[src/rtl/wb_pkg.sv]
// Shared types for the multi-lane write-back stage: data words, register
// addresses, result-source select and load-width encodings.
package wb_pkg;

  localparam int WORD_W = 32;
  localparam int RADDR_W = 5;

  typedef logic [WORD_W-1:0]  word_t;
  typedef logic [RADDR_W-1:0] regaddr_t;

  typedef enum logic [1:0] {
    SEL_ALU  = 2'd0,
    SEL_NPC  = 2'd1,
    SEL_LUI  = 2'd2,
    SEL_LOAD = 2'd3
  } regsel_t;

  // Codes 5..7 are not listed here; the extender treats them as a full word.
  typedef enum logic [2:0] {
    LD_W  = 3'd0,
    LD_B  = 3'd1,
    LD_BU = 3'd2,
    LD_H  = 3'd3,
    LD_HU = 3'd4
  } ldmode_t;

endpackage

[src/rtl/wb_stage_multi_if.sv]
// Bundle of MEM/WB inputs and register-file / forwarding outputs for the
// multi-lane write-back stage; lanes are packed side by side, lane 0 in the LSBs.
interface wb_stage_multi_if #(
  parameter int NLANES = 2,
  parameter int DW     = 32,
  parameter int RW     = 5,
  parameter int CNTW   = 32
);

  logic                   wben;
  logic                   flush;
  logic [NLANES-1:0]      in_valid;
  logic [NLANES-1:0]      regWr;
  logic [NLANES*RW-1:0]   regDst;
  logic [NLANES*2-1:0]    regSel;
  logic [NLANES*3-1:0]    ldMode;
  logic [NLANES*DW-1:0]   ALUOut;
  logic [NLANES*DW-1:0]   nPC;
  logic [NLANES*DW-1:0]   lui;
  logic [NLANES*DW-1:0]   dmemload;
  logic [NLANES*DW-1:0]   instru;

  logic [NLANES-1:0]      WEN;
  logic [NLANES*RW-1:0]   wsel;
  logic [NLANES*DW-1:0]   wdat;
  logic [NLANES*DW-1:0]   instru_next;
  logic [NLANES-1:0]      fwd_valid;
  logic [CNTW-1:0]        retired;

  modport master (
    output wben, flush, in_valid, regWr, regDst, regSel, ldMode,
           ALUOut, nPC, lui, dmemload, instru,
    input  WEN, wsel, wdat, instru_next, fwd_valid, retired
  );

  modport slave (
    input  wben, flush, in_valid, regWr, regDst, regSel, ldMode,
           ALUOut, nPC, lui, dmemload, instru,
    output WEN, wsel, wdat, instru_next, fwd_valid, retired
  );

endinterface

[src/rtl/wb_stage_multi_load_extend.sv]
// Big-endian sub-word load extraction and sign/zero extension for one lane.
module load_extend
  import wb_pkg::*;
#(
  parameter int DW = 32
) (
  input  logic [DW-1:0] dmemload,
  input  logic [2:0]    ldMode,
  input  logic [1:0]    off,
  output logic [DW-1:0] ext
);

  logic [7:0]  byte_sel;
  logic [15:0] half_sel;

  // Byte offset 0 is the most significant byte of the word.
  always_comb begin
    byte_sel = dmemload[DW-1 -: 8];
    case (off)
      2'd0:    byte_sel = dmemload[DW-1  -: 8];
      2'd1:    byte_sel = dmemload[DW-9  -: 8];
      2'd2:    byte_sel = dmemload[DW-17 -: 8];
      default: byte_sel = dmemload[DW-25 -: 8];
    endcase
    half_sel = off[1] ? dmemload[DW-17 -: 16] : dmemload[DW-1 -: 16];
  end

  always_comb begin
    ext = dmemload;
    case (ldMode)
      LD_B:    ext = {{(DW-8){byte_sel[7]}}, byte_sel};
      LD_BU:   ext = {{(DW-8){1'b0}}, byte_sel};
      LD_H:    ext = {{(DW-16){half_sel[15]}}, half_sel};
      LD_HU:   ext = {{(DW-16){1'b0}}, half_sel};
      default: ext = dmemload;
    endcase
  end

endmodule

[src/rtl/wb_stage_multi.sv]
// Multi-lane MEM/WB register and write-back select: per-lane result mux,
// $zero suppression, younger-lane-wins write conflicts and a retire counter.
module wb_stage_multi
  import wb_pkg::*;
#(
  parameter int NLANES = 2,
  parameter int DW     = 32,
  parameter int RW     = 5,
  parameter int CNTW   = 32
) (
  input  logic             CLK,
  input  logic             RST,
  wb_stage_multi_if.slave  bus
);

  logic [NLANES-1:0]         reg_valid;
  logic [NLANES-1:0]         reg_regwr;
  logic [NLANES-1:0][RW-1:0] reg_wsel;
  logic [NLANES-1:0][1:0]    reg_sel;
  logic [NLANES-1:0][2:0]    reg_ldmode;
  logic [NLANES-1:0][DW-1:0] reg_alu;
  logic [NLANES-1:0][DW-1:0] reg_npc;
  logic [NLANES-1:0][DW-1:0] reg_lui;
  logic [NLANES-1:0][DW-1:0] reg_load;
  logic [NLANES-1:0][DW-1:0] reg_instru;
  logic [CNTW-1:0]           retired_q;

  logic [CNTW-1:0]           capture_cnt;
  logic [NLANES-1:0]         raw_wen;
  logic [NLANES-1:0]         wen;
  logic [NLANES-1:0][DW-1:0] ext_word;
  logic [NLANES-1:0][DW-1:0] wdat_lane;

  always_comb begin
    capture_cnt = '0;
    for (int i = 0; i < NLANES; i++) begin
      capture_cnt = capture_cnt + CNTW'(bus.in_valid[i]);
    end
  end

  // Flush only kills the write qualifiers and trace; data registers keep their value.
  always_ff @(posedge CLK) begin
    if (RST) begin
      reg_valid  <= '0;
      reg_regwr  <= '0;
      reg_wsel   <= '0;
      reg_sel    <= '0;
      reg_ldmode <= '0;
      reg_alu    <= '0;
      reg_npc    <= '0;
      reg_lui    <= '0;
      reg_load   <= '0;
      reg_instru <= '0;
      retired_q  <= '0;
    end else if (bus.flush) begin
      reg_valid  <= '0;
      reg_regwr  <= '0;
      reg_instru <= '0;
    end else if (bus.wben) begin
      reg_valid  <= bus.in_valid;
      reg_regwr  <= bus.regWr;
      reg_wsel   <= bus.regDst;
      reg_sel    <= bus.regSel;
      reg_ldmode <= bus.ldMode;
      reg_alu    <= bus.ALUOut;
      reg_npc    <= bus.nPC;
      reg_lui    <= bus.lui;
      reg_load   <= bus.dmemload;
      reg_instru <= bus.instru;
      retired_q  <= retired_q + capture_cnt;
    end
  end

  // A lane loses its write when any younger lane writes the same register.
  always_comb begin
    raw_wen = '0;
    wen     = '0;
    for (int i = 0; i < NLANES; i++) begin
      raw_wen[i] = reg_valid[i] & reg_regwr[i] & (reg_wsel[i] != '0);
    end
    for (int i = 0; i < NLANES; i++) begin
      wen[i] = raw_wen[i];
      for (int j = i + 1; j < NLANES; j++) begin
        if (raw_wen[j] && (reg_wsel[j] == reg_wsel[i])) begin
          wen[i] = 1'b0;
        end
      end
    end
  end

  for (genvar g = 0; g < NLANES; g++) begin : g_lane
    load_extend #(.DW(DW)) u_load_extend (
      .dmemload (reg_load[g]),
      .ldMode   (reg_ldmode[g]),
      .off      (reg_alu[g][1:0]),
      .ext      (ext_word[g])
    );
  end

  always_comb begin
    wdat_lane = '0;
    for (int i = 0; i < NLANES; i++) begin
      case (regsel_t'(reg_sel[i]))
        SEL_ALU:  wdat_lane[i] = reg_alu[i];
        SEL_NPC:  wdat_lane[i] = reg_npc[i];
        SEL_LUI:  wdat_lane[i] = reg_lui[i];
        SEL_LOAD: wdat_lane[i] = ext_word[i];
        default:  wdat_lane[i] = reg_alu[i];
      endcase
    end
  end

  assign bus.WEN         = wen;
  assign bus.fwd_valid   = wen;
  assign bus.wsel        = reg_wsel;
  assign bus.wdat        = wdat_lane;
  assign bus.instru_next = reg_instru;
  assign bus.retired     = retired_q;

endmodule

[src/flat_wrapper.sv]
// flat-port wrapper written by rule: the top's interface ports become plain ports
module wb_stage_multi_flat import wb_pkg::*;
#(
  parameter int NLANES = 2,
  parameter int DW     = 32,
  parameter int RW     = 5,
  parameter int CNTW   = 32
)
  (CLK, RST, bus_wben, bus_flush, bus_in_valid, bus_regWr, bus_regDst, bus_regSel, bus_ldMode, bus_ALUOut, bus_nPC, bus_lui, bus_dmemload, bus_instru, bus_WEN, bus_wsel, bus_wdat, bus_instru_next, bus_fwd_valid, bus_retired);
  wb_stage_multi_if #(.NLANES(NLANES), .DW(DW), .RW(RW), .CNTW(CNTW)) bus_i ();
  input  logic CLK;
  input  logic RST;
  input wire logic [$bits(bus_i.wben)-1:0] bus_wben;
  input wire logic [$bits(bus_i.flush)-1:0] bus_flush;
  input wire logic [$bits(bus_i.in_valid)-1:0] bus_in_valid;
  input wire logic [$bits(bus_i.regWr)-1:0] bus_regWr;
  input wire logic [$bits(bus_i.regDst)-1:0] bus_regDst;
  input wire logic [$bits(bus_i.regSel)-1:0] bus_regSel;
  input wire logic [$bits(bus_i.ldMode)-1:0] bus_ldMode;
  input wire logic [$bits(bus_i.ALUOut)-1:0] bus_ALUOut;
  input wire logic [$bits(bus_i.nPC)-1:0] bus_nPC;
  input wire logic [$bits(bus_i.lui)-1:0] bus_lui;
  input wire logic [$bits(bus_i.dmemload)-1:0] bus_dmemload;
  input wire logic [$bits(bus_i.instru)-1:0] bus_instru;
  output wire logic [$bits(bus_i.WEN)-1:0] bus_WEN;
  output wire logic [$bits(bus_i.wsel)-1:0] bus_wsel;
  output wire logic [$bits(bus_i.wdat)-1:0] bus_wdat;
  output wire logic [$bits(bus_i.instru_next)-1:0] bus_instru_next;
  output wire logic [$bits(bus_i.fwd_valid)-1:0] bus_fwd_valid;
  output wire logic [$bits(bus_i.retired)-1:0] bus_retired;
  assign bus_i.wben = bus_wben;
  assign bus_i.flush = bus_flush;
  assign bus_i.in_valid = bus_in_valid;
  assign bus_i.regWr = bus_regWr;
  assign bus_i.regDst = bus_regDst;
  assign bus_i.regSel = bus_regSel;
  assign bus_i.ldMode = bus_ldMode;
  assign bus_i.ALUOut = bus_ALUOut;
  assign bus_i.nPC = bus_nPC;
  assign bus_i.lui = bus_lui;
  assign bus_i.dmemload = bus_dmemload;
  assign bus_i.instru = bus_instru;
  assign bus_WEN = bus_i.WEN;
  assign bus_wsel = bus_i.wsel;
  assign bus_wdat = bus_i.wdat;
  assign bus_instru_next = bus_i.instru_next;
  assign bus_fwd_valid = bus_i.fwd_valid;
  assign bus_retired = bus_i.retired;
  wb_stage_multi #(.NLANES(NLANES), .DW(DW), .RW(RW), .CNTW(CNTW)) u_core (.CLK(CLK), .RST(RST), .bus(bus_i));
endmodule
[config.mk]
export PLATFORM = asap7
export DESIGN_NAME = wb_stage_multi_flat
export DESIGN_NICKNAME = d
export VERILOG_FILES = /design/src/rtl/wb_pkg.sv /design/src/rtl/wb_stage_multi_if.sv /design/src/rtl/wb_stage_multi_load_extend.sv /design/src/rtl/wb_stage_multi.sv /design/src/flat_wrapper.sv
export SDC_FILE = /design/constraint.sdc
export NUM_CORES = 1
export LEC_CHECK = 0
export BUFFER_PORTS_ARGS = -buffer_cell BUFx4_ASAP7_75t_R
export CAP_MARGIN = 10
export CORE_MARGIN = 1
export CORE_UTILIZATION = 50
export CORNER = BC
export DETAILED_ROUTE_END_ITERATION = 10
export PLACE_DENSITY_LB_ADDON = 0.2
export SLEW_MARGIN = 0
export SYNTH_ARGS = -nofsm -noshare
export SYNTH_HDL_FRONTEND = slang
export SYNTH_SLANG_ARGS = --single-unit
[constraint.sdc]
# times in ps, capacitances in fF
create_clock -name CLK -period 220 [get_ports CLK]
set_input_delay 44 -clock CLK [delete_from_list [all_inputs] [get_ports CLK]]
set_output_delay 44 -clock CLK [all_outputs]
set_load 2 [all_outputs]
==> results of run 1 <==
[power by group]
group          leakage, nW  total (W)  switching, W  internal [W]
sequential            61.2    0.00286      0.000108       0.00275
combinational          178    0.00180      0.000734       0.00107
clock                 8.28    0.00197      0.000911       0.00106
[cells by family after synthesis]
family / after synthesis / share of synthesized area [%]
compound gates: 822 / 33.8
xor+xnor: 20 / 1.20
flops: 376 / 40.7
buf+inv: 419 / 8.92
fa+ha+maj: 2 / 0.124
simple gates: 458 / 15.2
[through the flow]
| stage | cell area [um2] | utilization, % | setup slack, ps | setup TNS (ps) |
|---|---|---|---|---|
| after floorplan | 270 | - | -13.6 | -52.5 |
| after global placement | 330 | 62.1 | -28.0 | -994 |
| after detailed placement | 330 | 62.1 | -32.8 | -1127 |
| after CTS | 366 | 68.8 | -96.0 | -5460 |
| after global routing | 370 | 69.5 | -106 | -5992 |
| final | 370 | 69.5 | -97.2 | -5479 |
[Yosys cell counts]
master | instances | area share, %
OA211x2 | 398 | 17
DFFHQNx1 | 376 | 41
NAND2x1 | 298 | 9.7
INVx1 | 234 | 3.8
AO21x1 | 206 | 6.7
BUFx2 | 179 | 4.8
OA21x2 | 77 | 2.9
AND2x2 | 43 | 1.4
AO221x1 | 37 | 2.0
AOI21x1 | 29 | 1.3
AO22x1 | 27 | 1.3
OAI21x1 | 26 | 1.1
OR3x1 | 26 | 0.84
OR4x1 | 21 | 0.80
OR2x2 | 17 | 0.55
AND3x1 | 16 | 0.52
XNOR2x2 | 16 | 0.95
NOR2x1 | 14 | 0.45
OR5x1 | 10 | 0.43
AND5x1 | 8 | 0.35
AO32x1 | 6 | 0.26
AOI221x1 | 6 | 0.45
AOI22x1 | 4 | 0.22
BUFx6f | 4 | 0.22
OA22x2 | 3 | 0.16
AND3x2 | 2 | 0.076
AND4x1 | 2 | 0.076
AO222x2 | 2 | 0.13
BUFx3 | 2 | 0.065
XNOR2x1 | 2 | 0.13
XOR2x2 | 2 | 0.12
AOI211x1 | 1 | 0.065
FAx1 | 1 | 0.076
MAJx2 | 1 | 0.049
NOR3x1 | 1 | 0.060
[flip-flops by register name, summed over array words and instances (netlist names)]
name and cells:
u_core.reg_regwr 2, u_core.bus.wsel 10, u_core.bus.instru_next 64, u_core.reg_lui 64, u_core.reg_alu 64, u_core.reg_npc 64, u_core.reg_ldmode 6, u_core.reg_sel 4
u_core.reg_load 64, u_core.bus.retired 32, u_core.reg_valid 2
[how the worst max path moves through the flow]
stage	depth (start not counted)	start	to	slack, ps
2_1_floorplan	7	u_core.reg_ldmode[4]$_SDFFE_PP0P_	bus_wdat[33]	-14
3_3_place_gp	8	u_core.reg_ldmode[4]$_SDFFE_PP0P_	bus_wdat[40]	-28
3_5_place_dp	8	u_core.reg_ldmode[4]$_SDFFE_PP0P_	bus_wdat[44]	-33
4_1_cts	8	u_core.reg_alu[33]$_SDFFE_PP0P_	bus_wdat[47]	-96
5_1_grt	8	u_core.reg_alu[33]$_SDFFE_PP0P_	bus_wdat[40]	-106
6_report	8	u_core.reg_alu[33]$_SDFFE_PP0P_	bus_wdat[47]	-97
[cell usage in the layout, fill, tap and decap left out, types with 19 or more instances in the layout]
cell,count
NAND2x1,288
AOI21x1,29
OA21x2,77
AO221x1,36
BUFx6f,68
AND2x2,37
BUFx4f,49
INVx1,229
OR3x1,25
OA211x2,399
AO22x1,26
OR4x1,21
BUFx3,103
BUFx16f,19
BUFx4,459
DFFHQNx1,372
AO21x1,206
OAI21x1,26
BUFx2,345
[area by class of cell]
cell class                 count  area [um2]  share of cell area, %
multi-input combinational   1303         137                   37.1
sequential                   376         110                   29.7
timing repair buffer        1028        99.0                   26.8
inverter                     234        10.3                   2.80
clock buffer                  30        8.25                   2.23
tap                          170        4.96                   1.34
clock inverter                 2       0.146                 0.0395
[routing by layer]
metal / GRT usage [%] / vias to the layer above
M1: - / 9113
M2: 32.1 / 12800
M3: 29.6 / 1833
M4: 3.47 / 433
M5: 6.54 / 4
M6: 0 / 2
M7: 0 / -
[what timing repair did]
item,CTS,global route
resized for setup,111,14
hold endpoints to repair,319,25
setup buffers,12,7
hold buffers,318,25
pin swaps,59,31
gates cloned,4,2
endpoints found under the setup margin,68,68
==> impl_results.html, run 1 <==
<table>
<tr><th>Metric</th><th>Value</th></tr>
<tr><th colspan="2">Hold path</th></tr>
<tr><td>Hold Path Origin</td><td>bus_in_valid[1]</td></tr>
<tr><td>Worst Hold End</td><td>u_core.reg_valid[1]$_SDFFE_PP0P_</td></tr>
<tr><td>Number of cells traversed by the worst hold path</td><td>2</td></tr>
<tr><td>Hold/Removal Path Class</td><td>primary input to flip-flop</td></tr>
<tr><th colspan="2">Worst setup path</th></tr>
<tr><td>Cell chain of the critical path</td><td>BUFx6f &gt; BUFx12f &gt; NAND2x2 &gt; OA211x2 &gt; OAI21x1 &gt; AND5x1 &gt; AOI221x1 &gt; BUFx4f</td></tr>
<tr><td>Kind of capture point of the worst setup path</td><td>output port</td></tr>
<tr><td>End of the worst register-to-register path</td><td>u_core.bus.retired[27]$_SDFFE_PP0P_</td></tr>
<tr><td>Max FO, Critical Path</td><td>7</td></tr>
<tr><td>Reg2Reg Depth</td><td>5</td></tr>
<tr><td>Data arrival, critical path</td><td>273 ps</td></tr>
<tr><td>Count of buffer and inverter cells on the critical path</td><td>3</td></tr>
<tr><td>Worst endpoint required time</td><td>176 ps</td></tr>
<tr><td>Delay of the slowest cell on the worst path</td><td>roughly 47 ps</td></tr>
<tr><td>Reg-to-reg slack, setup</td><td>around 17 ps</td></tr>
<tr><td>Class of the most critical setup path</td><td>flip-flop to output port</td></tr>
<tr><td>Element type at the critical path start</td><td>flip-flop</td></tr>
<tr><td>CP max stage cell</td><td>DFFHQNx1</td></tr>
<tr><td>Crit path max-delay family</td><td>compound AO/OA/AOI/OAI gates</td></tr>
<tr><td>Crit Reg-Reg Startpoint</td><td>u_core.bus.retired[14]$_SDFFE_PP0P_</td></tr>
<tr><th colspan="2">Final layout</th></tr>
<tr><td>Post-synthesis to final-layout area growth</td><td>37.2%</td></tr>
<tr><td>Antenna cell count</td><td>0</td></tr>
<tr><td>NumNets Final</td><td>3312</td></tr>
<tr><td>Layout Cells excl Fill</td><td>3143</td></tr>
<tr><td>Share of cells above drive strength 1</td><td>a little under three fifths</td></tr>
<tr><td>Number of fill cells in the layout</td><td>2455</td></tr>
<tr><th colspan="2">Floorplanning</th></tr>
<tr><td>DIE WIDTH</td><td>25.2 um</td></tr>
<tr><td>Io pins</td><td>522</td></tr>
<tr><td>Starting density of the core</td><td>about half</td></tr>
<tr><td>Die Ht</td><td>approximately 25 um</td></tr>
<tr><td>Standard cell core area</td><td>~530 um2</td></tr>
<tr><td>Full die area</td><td>636 um2</td></tr>
<tr><td>Row cnt</td><td>85</td></tr>
<tr><th colspan="2">Timing</th></tr>
<tr><td>Final worst path period share</td><td>144%</td></tr>
<tr><td>Slew Limit Fails</td><td>0</td></tr>
<tr><td>Fmax</td><td>3.15 GHz</td></tr>
<tr><td>Hold Slack</td><td>3.36 ps</td></tr>
<tr><td>Crit path time final</td><td>~320 ps</td></tr>
<tr><td>Final critical-path setup slack</td><td>-97.2 ps</td></tr>
<tr><td>Count of endpoints failing setup in the final report</td><td>between 60 and 70</td></tr>
<tr><td>Slew margin rel.</td><td>a little over an eighth</td></tr>
<tr><td>Unrepaired setup endpoints after global routing</td><td>true</td></tr>
<tr><td>Worst slew pin tran</td><td>276 ps</td></tr>
<tr><td>Max Clock Skew</td><td>between 5 and 6 ps</td></tr>
<tr><td>Final Hold Vio Count</td><td>0</td></tr>
<tr><th colspan="2">Drt</th></tr>
<tr><td>Total wirelength of the detailed-routed design</td><td>8.15 mm</td></tr>
<tr><td>Routed wire per std cell</td><td>2.59 um</td></tr>
<tr><td>M3 wire length</td><td>3.95 mm</td></tr>
<tr><td>Routed M4 length</td><td>929 um</td></tr>
<tr><td>Count of antenna-violating nets left after detailed routing</td><td>0</td></tr>
<tr><td>Detailed router's first-iteration violation count</td><td>between 700 and 800</td></tr>
<tr><td>DRC violations left</td><td>0</td></tr>
<tr><td>Wire length on M2</td><td>2.67 mm</td></tr>
<tr><td>DR vias</td><td>24200</td></tr>
<tr><td>Number of detailed-routing iterations run before antenna repair</td><td>6</td></tr>
<tr><td>Via-per-instance ratio</td><td>7.70</td></tr>
<tr><th colspan="2">Placement</th></tr>
<tr><td>HPWL Detailed</td><td>5.89 mm</td></tr>
<tr><td>IO Port Bufs</td><td>between 500 and 600</td></tr>
<tr><td>Routability cong.</td><td>0.625</td></tr>
<tr><td>Dpl cells</td><td>2742</td></tr>
<tr><th colspan="2">Global routing</th></tr>
<tr><td>Pin count of the biggest net entering global routing</td><td>137</td></tr>
<tr><td>First-pass GRT wire length</td><td>12.0 mm</td></tr>
<tr><td>Overall overflow remaining after global route</td><td>0</td></tr>
<tr><td>Number of global-route vias before repair</td><td>22200</td></tr>
<tr><td>GRT Resource Usage Total</td><td>14.7%</td></tr>
<tr><th colspan="2">Clocking</th></tr>
<tr><td>Number of H-tree levels</td><td>1</td></tr>
<tr><td>Clock tree buffer depth</td><td>3</td></tr>
<tr><td>Clock buffer count from CTS</td><td>20</td></tr>
<tr><td>Number of sinks handled by clock tree synthesis</td><td>376</td></tr>
<tr><td>Clock tree root buffer cell</td><td>BUFx8</td></tr>
<tr><td>CTS tree</td><td>built</td></tr>
<tr><td>Clock slew at the register clock pins of the worst setup and hold paths</td><td>between 10 and 15 ps</td></tr>
<tr><td>Clk Latency, worst-skew pair</td><td>slightly above 70 ps</td></tr>
<tr><th colspan="2">Synth</th></tr>
<tr><td>Post-synthesis area per instance</td><td>0.128 um2</td></tr>
<tr><td>Synthesized instance count</td><td>2097</td></tr>
<tr><td>Number of unique standard cell types used by synthesis</td><td>35</td></tr>
<tr><td>Synthesized net count</td><td>2446</td></tr>
<tr><td>Part of the Yosys area used for sequential elements</td><td>about two fifths</td></tr>
<tr><td>Number of register bits inferred by synthesis</td><td>376</td></tr>
<tr><td>Cell area after synthesis</td><td>269 um2</td></tr>
<tr><td>Synthesis warning total</td><td>1</td></tr>
<tr><th colspan="2">Pwr</th></tr>
<tr><td>Maximum vdd drop</td><td>8.46 mV</td></tr>
<tr><td>Cell Pwr Density</td><td>approximately 18000 nW/um2</td></tr>
<tr><td>Static leakage</td><td>248 nW</td></tr>
<tr><td>Design Power</td><td>roughly 0.0066 W</td></tr>
<tr><th colspan="2">Job</th></tr>
<tr><td>Max-cap violation count</td><td>0</td></tr>
<tr><th colspan="2">Outcome</th></tr>
<tr><td>Violations in the final reports</td><td>setup timing</td></tr>
<tr><td>Status</td><td>finished, violations left</td></tr>
</table>
Note: power is estimated with default switching activity, not from simulation.
==> run 2: changes to the inputs <==
- SETUP_SLACK_MARGIN: not set -> 20.0
==> run 2 against run 1 <==
  * The run still ends with setup timing unresolved
  * Via count grew 0.37%
  * First-iteration DRC count shrank 7.7%
  * Sequential cell count is the same
  * Cell count grew 1.2%
  * Die area is the same
  * Design area grew 0.77%
  * Fmax grew 1.4%
  * Non-clock buffer count grew 39
  * Clock skew shrank 0.29 ps
  * Sequential power is essentially flat
  * Largest cell class unchanged
==> impl_results.html, run 2 (synthesized netlist as in run 1, its figures left out) <==
<table>
<tr><th>Metric</th><th>Value</th></tr>
<tr><th colspan="2">Outcome</th></tr>
<tr><td>Status</td><td>finished, violations left</td></tr>
<tr><td>Violations in the final reports</td><td>setup timing</td></tr>
<tr><th colspan="2">Final layout</th></tr>
<tr><td>Share of cells above drive strength 1</td><td>56.4% (+0.94 points)</td></tr>
<tr><td>Most used cells in the layout excluding fill and tap cells</td><td>BUFx4 (446), OA211x2 (399), DFFHQNx1 (367), BUFx2 (347), NAND2x1 (292)</td></tr>
<tr><td>Layout Cells excl Fill</td><td>3182 (+1.2%)</td></tr>
<tr><td>Utilization after layout</td><td>70.0% (+0.53 points)</td></tr>
<tr><td>Number of fill cells in the layout</td><td>2471 (+0.65%)</td></tr>
<tr><td>Post-synthesis to final-layout area growth</td><td>38.2%</td></tr>
<tr><td>Most common library cell in the layout ignoring fill and taps</td><td>BUFx4</td></tr>
<tr><td>NumNets Final</td><td>3353 (+1.2%)</td></tr>
<tr><td>Antenna cell count</td><td>0 (unchanged)</td></tr>
<tr><th colspan="2">Placement</th></tr>
<tr><td>Dpl cells</td><td>2745 (+0.11%)</td></tr>
<tr><td>IO Port Bufs</td><td>521 (unchanged)</td></tr>
<tr><td>Routability cong.</td><td>0.615 (-1.6%)</td></tr>
<tr><td>HPWL Detailed</td><td>5.93 mm (+0.76%)</td></tr>
<tr><td>Worst setup slack before clock tree synthesis</td><td>-28.4 ps (+4.41 ps)</td></tr>
<tr><th colspan="2">Clocking</th></tr>
<tr><td>Clock buffer count from CTS</td><td>21 (+5.0%)</td></tr>
<tr><td>Clock tree buffer depth</td><td>3 (unchanged)</td></tr>
<tr><td>Number of sinks handled by clock tree synthesis</td><td>376 (unchanged)</td></tr>
<tr><td>Clock slew at the register clock pins of the worst setup and hold paths</td><td>13 ps (about the same)</td></tr>
<tr><td>Clk Latency, worst-skew pair</td><td>71 ps (about the same)</td></tr>
<tr><td>CTS tree</td><td>built</td></tr>
<tr><td>Number of H-tree levels</td><td>1 (unchanged)</td></tr>
<tr><td>Clock tree root buffer cell</td><td>BUFx8</td></tr>
<tr><th colspan="2">Timing</th></tr>
<tr><td>Final critical-path setup slack</td><td>-92.9 ps (+4.31 ps)</td></tr>
<tr><td>Final Hold Vio Count</td><td>0 (unchanged)</td></tr>
<tr><td>Final worst path period share</td><td>142% (-2.0 points)</td></tr>
<tr><td>Unrepaired setup endpoints after global routing</td><td>true</td></tr>
<tr><td>Worst slew pin tran</td><td>143 ps (-134 ps)</td></tr>
<tr><td>Count of endpoints failing setup in the final report</td><td>68 (unchanged)</td></tr>
<tr><td>Slew Limit Fails</td><td>0 (unchanged)</td></tr>
<tr><td>Crit path time final</td><td>313 ps (-4.31 ps)</td></tr>
<tr><td>Max Clock Skew</td><td>5.35 ps (-0.288 ps)</td></tr>
<tr><td>Fmax</td><td>3.20 GHz (+1.4%)</td></tr>
<tr><td>Slew margin rel.</td><td>55.4% (+42 points)</td></tr>
<tr><th colspan="2">Drt</th></tr>
<tr><td>Highest metal layer with signal wires</td><td>M5</td></tr>
<tr><td>M3 wire length</td><td>4.13 mm (+4.6%)</td></tr>
<tr><td>Detailed router's first-iteration violation count</td><td>649 (-7.7%)</td></tr>
<tr><td>DRC violations left</td><td>0 (unchanged)</td></tr>
<tr><td>Routed M4 length</td><td>912 um (-1.8%)</td></tr>
<tr><td>Via-per-instance ratio</td><td>7.63 (-0.86%)</td></tr>
<tr><td>Total wirelength of the detailed-routed design</td><td>8.34 mm (+2.3%)</td></tr>
<tr><td>Wire length on M2</td><td>2.76 mm (+3.4%)</td></tr>
<tr><td>Count of antenna-violating nets left after detailed routing</td><td>0 (unchanged)</td></tr>
<tr><td>Routed wire per std cell</td><td>2.62 um (+1.1%)</td></tr>
<tr><td>Number of detailed-routing iterations run before antenna repair</td><td>6 (unchanged)</td></tr>
<tr><td>DR vias</td><td>24300 (+0.37%)</td></tr>
<tr><th colspan="2">Worst setup path</th></tr>
<tr><td>Class of the most critical setup path</td><td>flip-flop to output port</td></tr>
<tr><td>Max FO, Critical Path</td><td>6 (-1)</td></tr>
<tr><td>Reg-to-reg slack, setup</td><td>22 ps (+6 ps)</td></tr>
<tr><td>Worst endpoint required time</td><td>176 ps (about the same)</td></tr>
<tr><td>Data arrival, critical path</td><td>269 ps (-4 ps)</td></tr>
<tr><td>CP max stage cell</td><td>DFFHQNx1</td></tr>
<tr><td>Reg2Reg Depth</td><td>6 (+1)</td></tr>
<tr><td>Cell chain of the critical path</td><td>BUFx3 &gt; AO221x1 &gt; OA211x2 &gt; BUFx6f &gt; AO21x1 &gt; AO221x1 &gt; BUFx4f</td></tr>
<tr><td>Worst path most repeated cell</td><td>AO221x1</td></tr>
<tr><td>Element type at the critical path start</td><td>flip-flop</td></tr>
<tr><td>Kind of capture point of the worst setup path</td><td>output port</td></tr>
<tr><td>Delay of the slowest cell on the worst path</td><td>43 ps (-4 ps)</td></tr>
<tr><th colspan="2">Global routing</th></tr>
<tr><td>Number of global-route vias before repair</td><td>22400 (+0.88%)</td></tr>
<tr><td>Pin count of the biggest net entering global routing</td><td>117 (-15%)</td></tr>
<tr><td>First-pass GRT wire length</td><td>12.3 mm (+2.3%)</td></tr>
<tr><td>Overall overflow remaining after global route</td><td>0 (unchanged)</td></tr>
<tr><td>GRT Resource Usage Total</td><td>15.0% (+0.37 points)</td></tr>
<tr><th colspan="2">Pwr</th></tr>
<tr><td>Static leakage</td><td>253 nW (+2.1%)</td></tr>
<tr><td>Cell Pwr Density</td><td>17500 nW/um2 (-2.4%)</td></tr>
<tr><td>Maximum vdd drop</td><td>8.33 mV (-1.5%)</td></tr>
<tr><td>Design Power</td><td>0.00652 W (-1.6%)</td></tr>
<tr><th colspan="2">Floorplanning</th></tr>
<tr><td>Standard cell core area</td><td>532 um2 (unchanged)</td></tr>
<tr><td>Starting density of the core</td><td>50.7% (unchanged)</td></tr>
<tr><td>DIE WIDTH</td><td>25.2 um (unchanged)</td></tr>
<tr><td>Row cnt</td><td>85 (unchanged)</td></tr>
<tr><td>Full die area</td><td>636 um2 (unchanged)</td></tr>
<tr><td>Die Ht</td><td>25.2 um (unchanged)</td></tr>
<tr><td>Io pins</td><td>522 (unchanged)</td></tr>
<tr><th colspan="2">Hold path</th></tr>
<tr><td>Number of cells traversed by the worst hold path</td><td>2 (unchanged)</td></tr>
<tr><td>Hold/Removal Path Class</td><td>primary input to flip-flop</td></tr>
<tr><th colspan="2">Job</th></tr>
<tr><td>Max-cap violation count</td><td>0 (unchanged)</td></tr>
</table>
==> run 2: cell types whose count changed in the layout (fill, tap and decap cells not counted), moves of 7 or more <==
cell / change
BUFx3: +35
INVx1: -9
BUFx4f: +9
BUFx4: -13
INVx2: +7
BUFx6f: +10
==> run 2: layer usage <==
layer / vias up / global-route usage, %
M1: 9195 / -
M2: 12800 / 32.5
M3: 1853 / 31.1
M4: 423 / 3.99
M5: 0 / 5.76
M6: 0 / 0
M7: - / 0
==> run 2: where the power goes <==
| part | leakage, nW | internal (W) | total [W] | switching, W |
|---|---|---|---|---|
| registers | 61.4 | 0.00275 | 0.00286 | 0.000109 |
| logic | 184 | 0.00106 | 0.00180 | 0.000738 |
| clock network | 7.56 | 0.000949 | 0.00187 | 0.000920 |
| total | 253 | 0.00476 | 0.00652 | 0.00177 |
==> run 2: final cells by class <==
class | instances | area, um2 | share of cell area [%]
Clock buffer | 29 | 7.41 | 1.99
Clock inverter | 2 | 0.481 | 0.129
Inverter | 234 | 10.5 | 2.82
Multi-Input combinational cell | 1304 | 137 | 36.8
Sequential cell | 376 | 110 | 29.5
Tap cell | 170 | 4.96 | 1.33
Timing Repair Buffer | 1067 | 102 | 27.4
==> run 2: worst max-delay path, delay by kind of cell, from the launching register on <==
kind | cells | cell delay (ps)
flip-flops | 1 | 43
AO/OA/AOI/OAI | 4 | 102
buffers and inverters | 3 | 52
==> run 2: worst paths after layout <==
| check | startpoint | end |
|---|---|---|
| worst min register to register | u_core.bus.retired[31]$_SDFFE_PP0P_ | u_core.bus.retired[31]$_SDFFE_PP0P_ |
| worst min-delay path | bus_ldMode[0] | u_core.reg_ldmode[0]$_SDFFE_PP0P_ |
| worst max register to register | u_core.bus.retired[5]$_SDFFE_PP0P_ | u_core.bus.retired[30]$_SDFFE_PP0P_ |
| worst max-delay path | u_core.reg_ldmode[4]$_SDFFE_PP0P_ | bus_wdat[62] |
==> run 2: repair_timing <==
action                                  CTS  global route
hold endpoints to repair                324            20
endpoints found under the setup margin   81            90
setup buffers                            27            28
resized for setup                       145            21
pin swaps                                67            45
gates cloned                              6             2
hold buffers                            323            20
==> run 2: stage by stage <==
step                TNS [ps]  area (um2)  hold WS (ps)
floorplan              -45.6         271          45.8
global placement        -879         330          47.2
detailed placement     -1040         330          47.1
CTS                    -5438         368        0.0332
global route           -6004         372         0.248
finish                 -5411         372          4.67
==> run 3: changes to the inputs <==
- CTS_CLUSTER_SIZE: not set -> 16
- SKIP_CTS_REPAIR_TIMING: not set -> 1
==> run 3 against run 2 <==
  * Cell count up 0.47%
  * Non-clock buffer count grew 15
  * Via count is 1.2% higher
  * Wire length rose by 1.8%
  * Sequential power hardly changed
  * Clock power increased by 9%
  * Sequential cell count is the same
  * Critical path depth is the same
  * Count of clock-buffer cells in the layout up 1
  * Combinational power hardly changed
  * Core utilization grew 0.52 points
  * Critical path type unchanged
  * The run still ends with setup timing unresolved
  * Sequential share of layout area fell by 0.23 points
==> impl_results.html, run 3 (synthesized netlist as in run 1, its figures left out) <==
<table>
<tr><th>Metric</th><th>Value</th></tr>
<tr><th colspan="2">Global routing</th></tr>
<tr><td>First-pass GRT wire length</td><td>11.5 mm (-6.7%)</td></tr>
<tr><td>GRT Resource Usage Total</td><td>14.1% (-0.90 points)</td></tr>
<tr><td>Number of global-route vias before repair</td><td>20200 (-9.6%)</td></tr>
<tr><td>Overall overflow remaining after global route</td><td>0 (unchanged)</td></tr>
<tr><td>Pin count of the biggest net entering global routing</td><td>117 (unchanged)</td></tr>
<tr><th colspan="2">Pwr</th></tr>
<tr><td>Static leakage</td><td>257 nW (+1.4%)</td></tr>
<tr><td>Cell Pwr Density</td><td>17800 nW/um2 (+1.8%)</td></tr>
<tr><td>Maximum vdd drop</td><td>7.33 mV (-12%)</td></tr>
<tr><th colspan="2">Drt</th></tr>
<tr><td>M3 wire length</td><td>4.18 mm (+1.2%)</td></tr>
<tr><td>Count of antenna-violating nets left after detailed routing</td><td>0 (unchanged)</td></tr>
<tr><td>Wire length on M2</td><td>2.80 mm (+1.2%)</td></tr>
<tr><td>Routed M4 length</td><td>962 um (+5.5%)</td></tr>
<tr><td>Routed wire per std cell</td><td>2.65 um (+1.3%)</td></tr>
<tr><td>DRC violations left</td><td>0 (unchanged)</td></tr>
<tr><td>Via-per-instance ratio</td><td>7.68 (+0.73%)</td></tr>
<tr><td>Total wirelength of the detailed-routed design</td><td>8.49 mm (+1.8%)</td></tr>
<tr><td>DR vias</td><td>24600 (+1.2%)</td></tr>
<tr><td>Detailed router's first-iteration violation count</td><td>678 (+4.5%)</td></tr>
<tr><td>Number of detailed-routing iterations run before antenna repair</td><td>4 (-2)</td></tr>
<tr><th colspan="2">Timing</th></tr>
<tr><td>Slew margin rel.</td><td>52.9% (-2.5 points)</td></tr>
<tr><td>Unrepaired setup endpoints after global routing</td><td>true</td></tr>
<tr><td>Fmax</td><td>3.13 GHz (-2.1%)</td></tr>
<tr><td>Hold Slack</td><td>2.27 ps (-2.40 ps)</td></tr>
<tr><td>Crit path time final</td><td>320 ps (+6.84 ps)</td></tr>
<tr><td>Worst slew pin tran</td><td>151 ps (+7.95 ps)</td></tr>
<tr><td>Count of endpoints failing setup in the final report</td><td>68 (unchanged)</td></tr>
<tr><td>Final Hold Vio Count</td><td>0 (unchanged)</td></tr>
<tr><td>Final worst path period share</td><td>145% (+3.1 points)</td></tr>
<tr><td>Final critical-path setup slack</td><td>-99.8 ps (-6.84 ps)</td></tr>
<tr><td>Total Neg Setup Slack</td><td>-5712 ps (-301 ps)</td></tr>
<tr><td>Slew Limit Fails</td><td>0 (unchanged)</td></tr>
<tr><td>Max Clock Skew</td><td>6.81 ps (+1.46 ps)</td></tr>
<tr><th colspan="2">Final layout</th></tr>
<tr><td>Share of cells above drive strength 1</td><td>56.8% (+0.41 points)</td></tr>
<tr><td>Number of fill cells in the layout</td><td>2454 (-0.69%)</td></tr>
<tr><td>Utilization after layout</td><td>70.6% (+0.52 points)</td></tr>
<tr><td>Layout Cells excl Fill</td><td>3197 (+0.47%)</td></tr>
<tr><td>Seq. cell area</td><td>110 um2 (about the same)</td></tr>
<tr><td>Post-synthesis to final-layout area growth</td><td>39.2%</td></tr>
<tr><td>Most common library cell in the layout ignoring fill and taps</td><td>BUFx4</td></tr>
<tr><td>NumNets Final</td><td>3374 (+0.63%)</td></tr>
<tr><td>Antenna cell count</td><td>0 (unchanged)</td></tr>
<tr><td>Most used cells in the layout excluding fill and tap cells</td><td>BUFx4 (435), OA211x2 (399), DFFHQNx1 (369), BUFx2 (353), NAND2x1 (293)</td></tr>
<tr><td>Multi-input logic area</td><td>137 um2 (about the same)</td></tr>
<tr><th colspan="2">Clocking</th></tr>
<tr><td>Clock buffer count from CTS</td><td>27 (+29%)</td></tr>
<tr><td>CTS tree</td><td>built</td></tr>
<tr><td>Clock tree buffer depth</td><td>3 (unchanged)</td></tr>
<tr><td>Number of H-tree levels</td><td>1 (unchanged)</td></tr>
<tr><td>Clock slew at the register clock pins of the worst setup and hold paths</td><td>13 ps (about the same)</td></tr>
<tr><td>Number of sinks handled by clock tree synthesis</td><td>376 (unchanged)</td></tr>
<tr><td>Clock tree root buffer cell</td><td>BUFx8</td></tr>
<tr><td>Clk Latency, worst-skew pair</td><td>76 ps (+4 ps)</td></tr>
<tr><th colspan="2">Floorplanning</th></tr>
<tr><td>Full die area</td><td>636 um2 (unchanged)</td></tr>
<tr><td>Die Ht</td><td>25.2 um (unchanged)</td></tr>
<tr><td>Row cnt</td><td>85 (unchanged)</td></tr>
<tr><td>DIE WIDTH</td><td>25.2 um (unchanged)</td></tr>
<tr><td>Standard cell core area</td><td>532 um2 (unchanged)</td></tr>
<tr><td>Io pins</td><td>522 (unchanged)</td></tr>
<tr><td>Starting density of the core</td><td>50.7% (unchanged)</td></tr>
<tr><th colspan="2">Worst setup path</th></tr>
<tr><td>Delay of the slowest cell on the worst path</td><td>46 ps (+3 ps)</td></tr>
<tr><td>Count of buffer and inverter cells on the critical path</td><td>3 (unchanged)</td></tr>
<tr><td>Class of the most critical setup path</td><td>flip-flop to output port</td></tr>
<tr><td>Cell chain of the critical path</td><td>BUFx3 &gt; BUFx3 &gt; OA211x2 &gt; OAI21x1 &gt; AND5x1 &gt; AOI221x1 &gt; BUFx5</td></tr>
<tr><td>Max FO, Critical Path</td><td>8 (+2)</td></tr>
<tr><td>Worst path most repeated cell</td><td>BUFx3</td></tr>
<tr><td>CP max stage cell</td><td>DFFHQNx1</td></tr>
<tr><td>Element type at the critical path start</td><td>flip-flop</td></tr>
<tr><td>Data arrival, critical path</td><td>276 ps (+7 ps)</td></tr>
<tr><td>Worst endpoint required time</td><td>176 ps (about the same)</td></tr>
<tr><td>Kind of capture point of the worst setup path</td><td>output port</td></tr>
<tr><td>Crit path max-delay family</td><td>buffers and inverters</td></tr>
<tr><th colspan="2">Placement</th></tr>
<tr><td>Dpl cells</td><td>2745 (unchanged)</td></tr>
<tr><td>IO Port Bufs</td><td>521 (unchanged)</td></tr>
<tr><td>Routability cong.</td><td>0.615 (unchanged)</td></tr>
<tr><td>HPWL Detailed</td><td>5.93 mm (unchanged)</td></tr>
<tr><th colspan="2">Hold path</th></tr>
<tr><td>Hold/Removal Path Class</td><td>primary input to flip-flop</td></tr>
<tr><th colspan="2">Outcome</th></tr>
<tr><td>Violations in the final reports</td><td>setup timing</td></tr>
<tr><td>Status</td><td>finished, violations left</td></tr>
<tr><th colspan="2">Job</th></tr>
<tr><td>Max-cap violation count</td><td>0 (unchanged)</td></tr>
</table>
[run 3: cell types whose count changed in the layout (fill, tap and decap cells not counted), moves of 3 or more]
cell | previous run | this run
BUFx3 | 138 | 144
BUFx4 | 446 | 435
BUFx12 | 3 | 0
BUFx2 | 347 | 353
INVx2 | 10 | 18
BUFx16f | 18 | 24
BUFx4f | 58 | 65
INVx1 | 220 | 211
[run 3: layer usage]
layer  vias up  share of wire (%)  GRT usage (%)
M5           6                6.5           7.10
M4         461                 11           4.56
M7           -                  0              0
M3        1965                 49           27.1
M6           2              0.024         0.0294
M2       12900                 33           30.9
M1        9231                  -              -
[run 3: worst paths after layout]
check,from,endpoint,slack [ps],cells past startpoint
hold / removal,bus_ALUOut[1],u_core.reg_alu[1]$_SDFFE_PP0P_,2,2
setup / recovery,u_core.reg_alu[33]$_SDFFE_PP0P_,bus_wdat[47],-100,7
hold reg to reg,u_core.bus.retired[30]$_SDFFE_PP0P_,u_core.bus.retired[30]$_SDFFE_PP0P_,48,3
setup reg to reg,u_core.bus.retired[3]$_SDFFE_PP0P_,u_core.bus.retired[19]$_SDFFE_PP0P_,23,6
[run 3: area by class of cell]
cell class | count | area share, %
clock buffers | 30 | 2.25
clock inverters | 1 | 0.0855
well taps | 170 | 1.32
flip-flops and latches | 376 | 29.3
inverters | 234 | 2.84
multi-input cells | 1304 | 36.6
repair buffers | 1082 | 27.7
[run 3: power by group]
group	switching, W	internal [W]	total, W
Sequential	0.000110	0.00276	0.00287
Combinational	0.000742	0.00106	0.00180
Clock	0.000940	0.00109	0.00203
Total	0.00179	0.00490	0.00670
[run 3: stage by stage]
step	power (W)	setup slack, ps	cell area [um2]
final	0.00670	-99.8	375
after global routing	0.00682	-109	375
after CTS	0.00646	-108	338
after detailed placement	0.00449	-28.4	330
after global placement	0.00448	-27.0	330
after floorplan	0.00394	-13.6	271
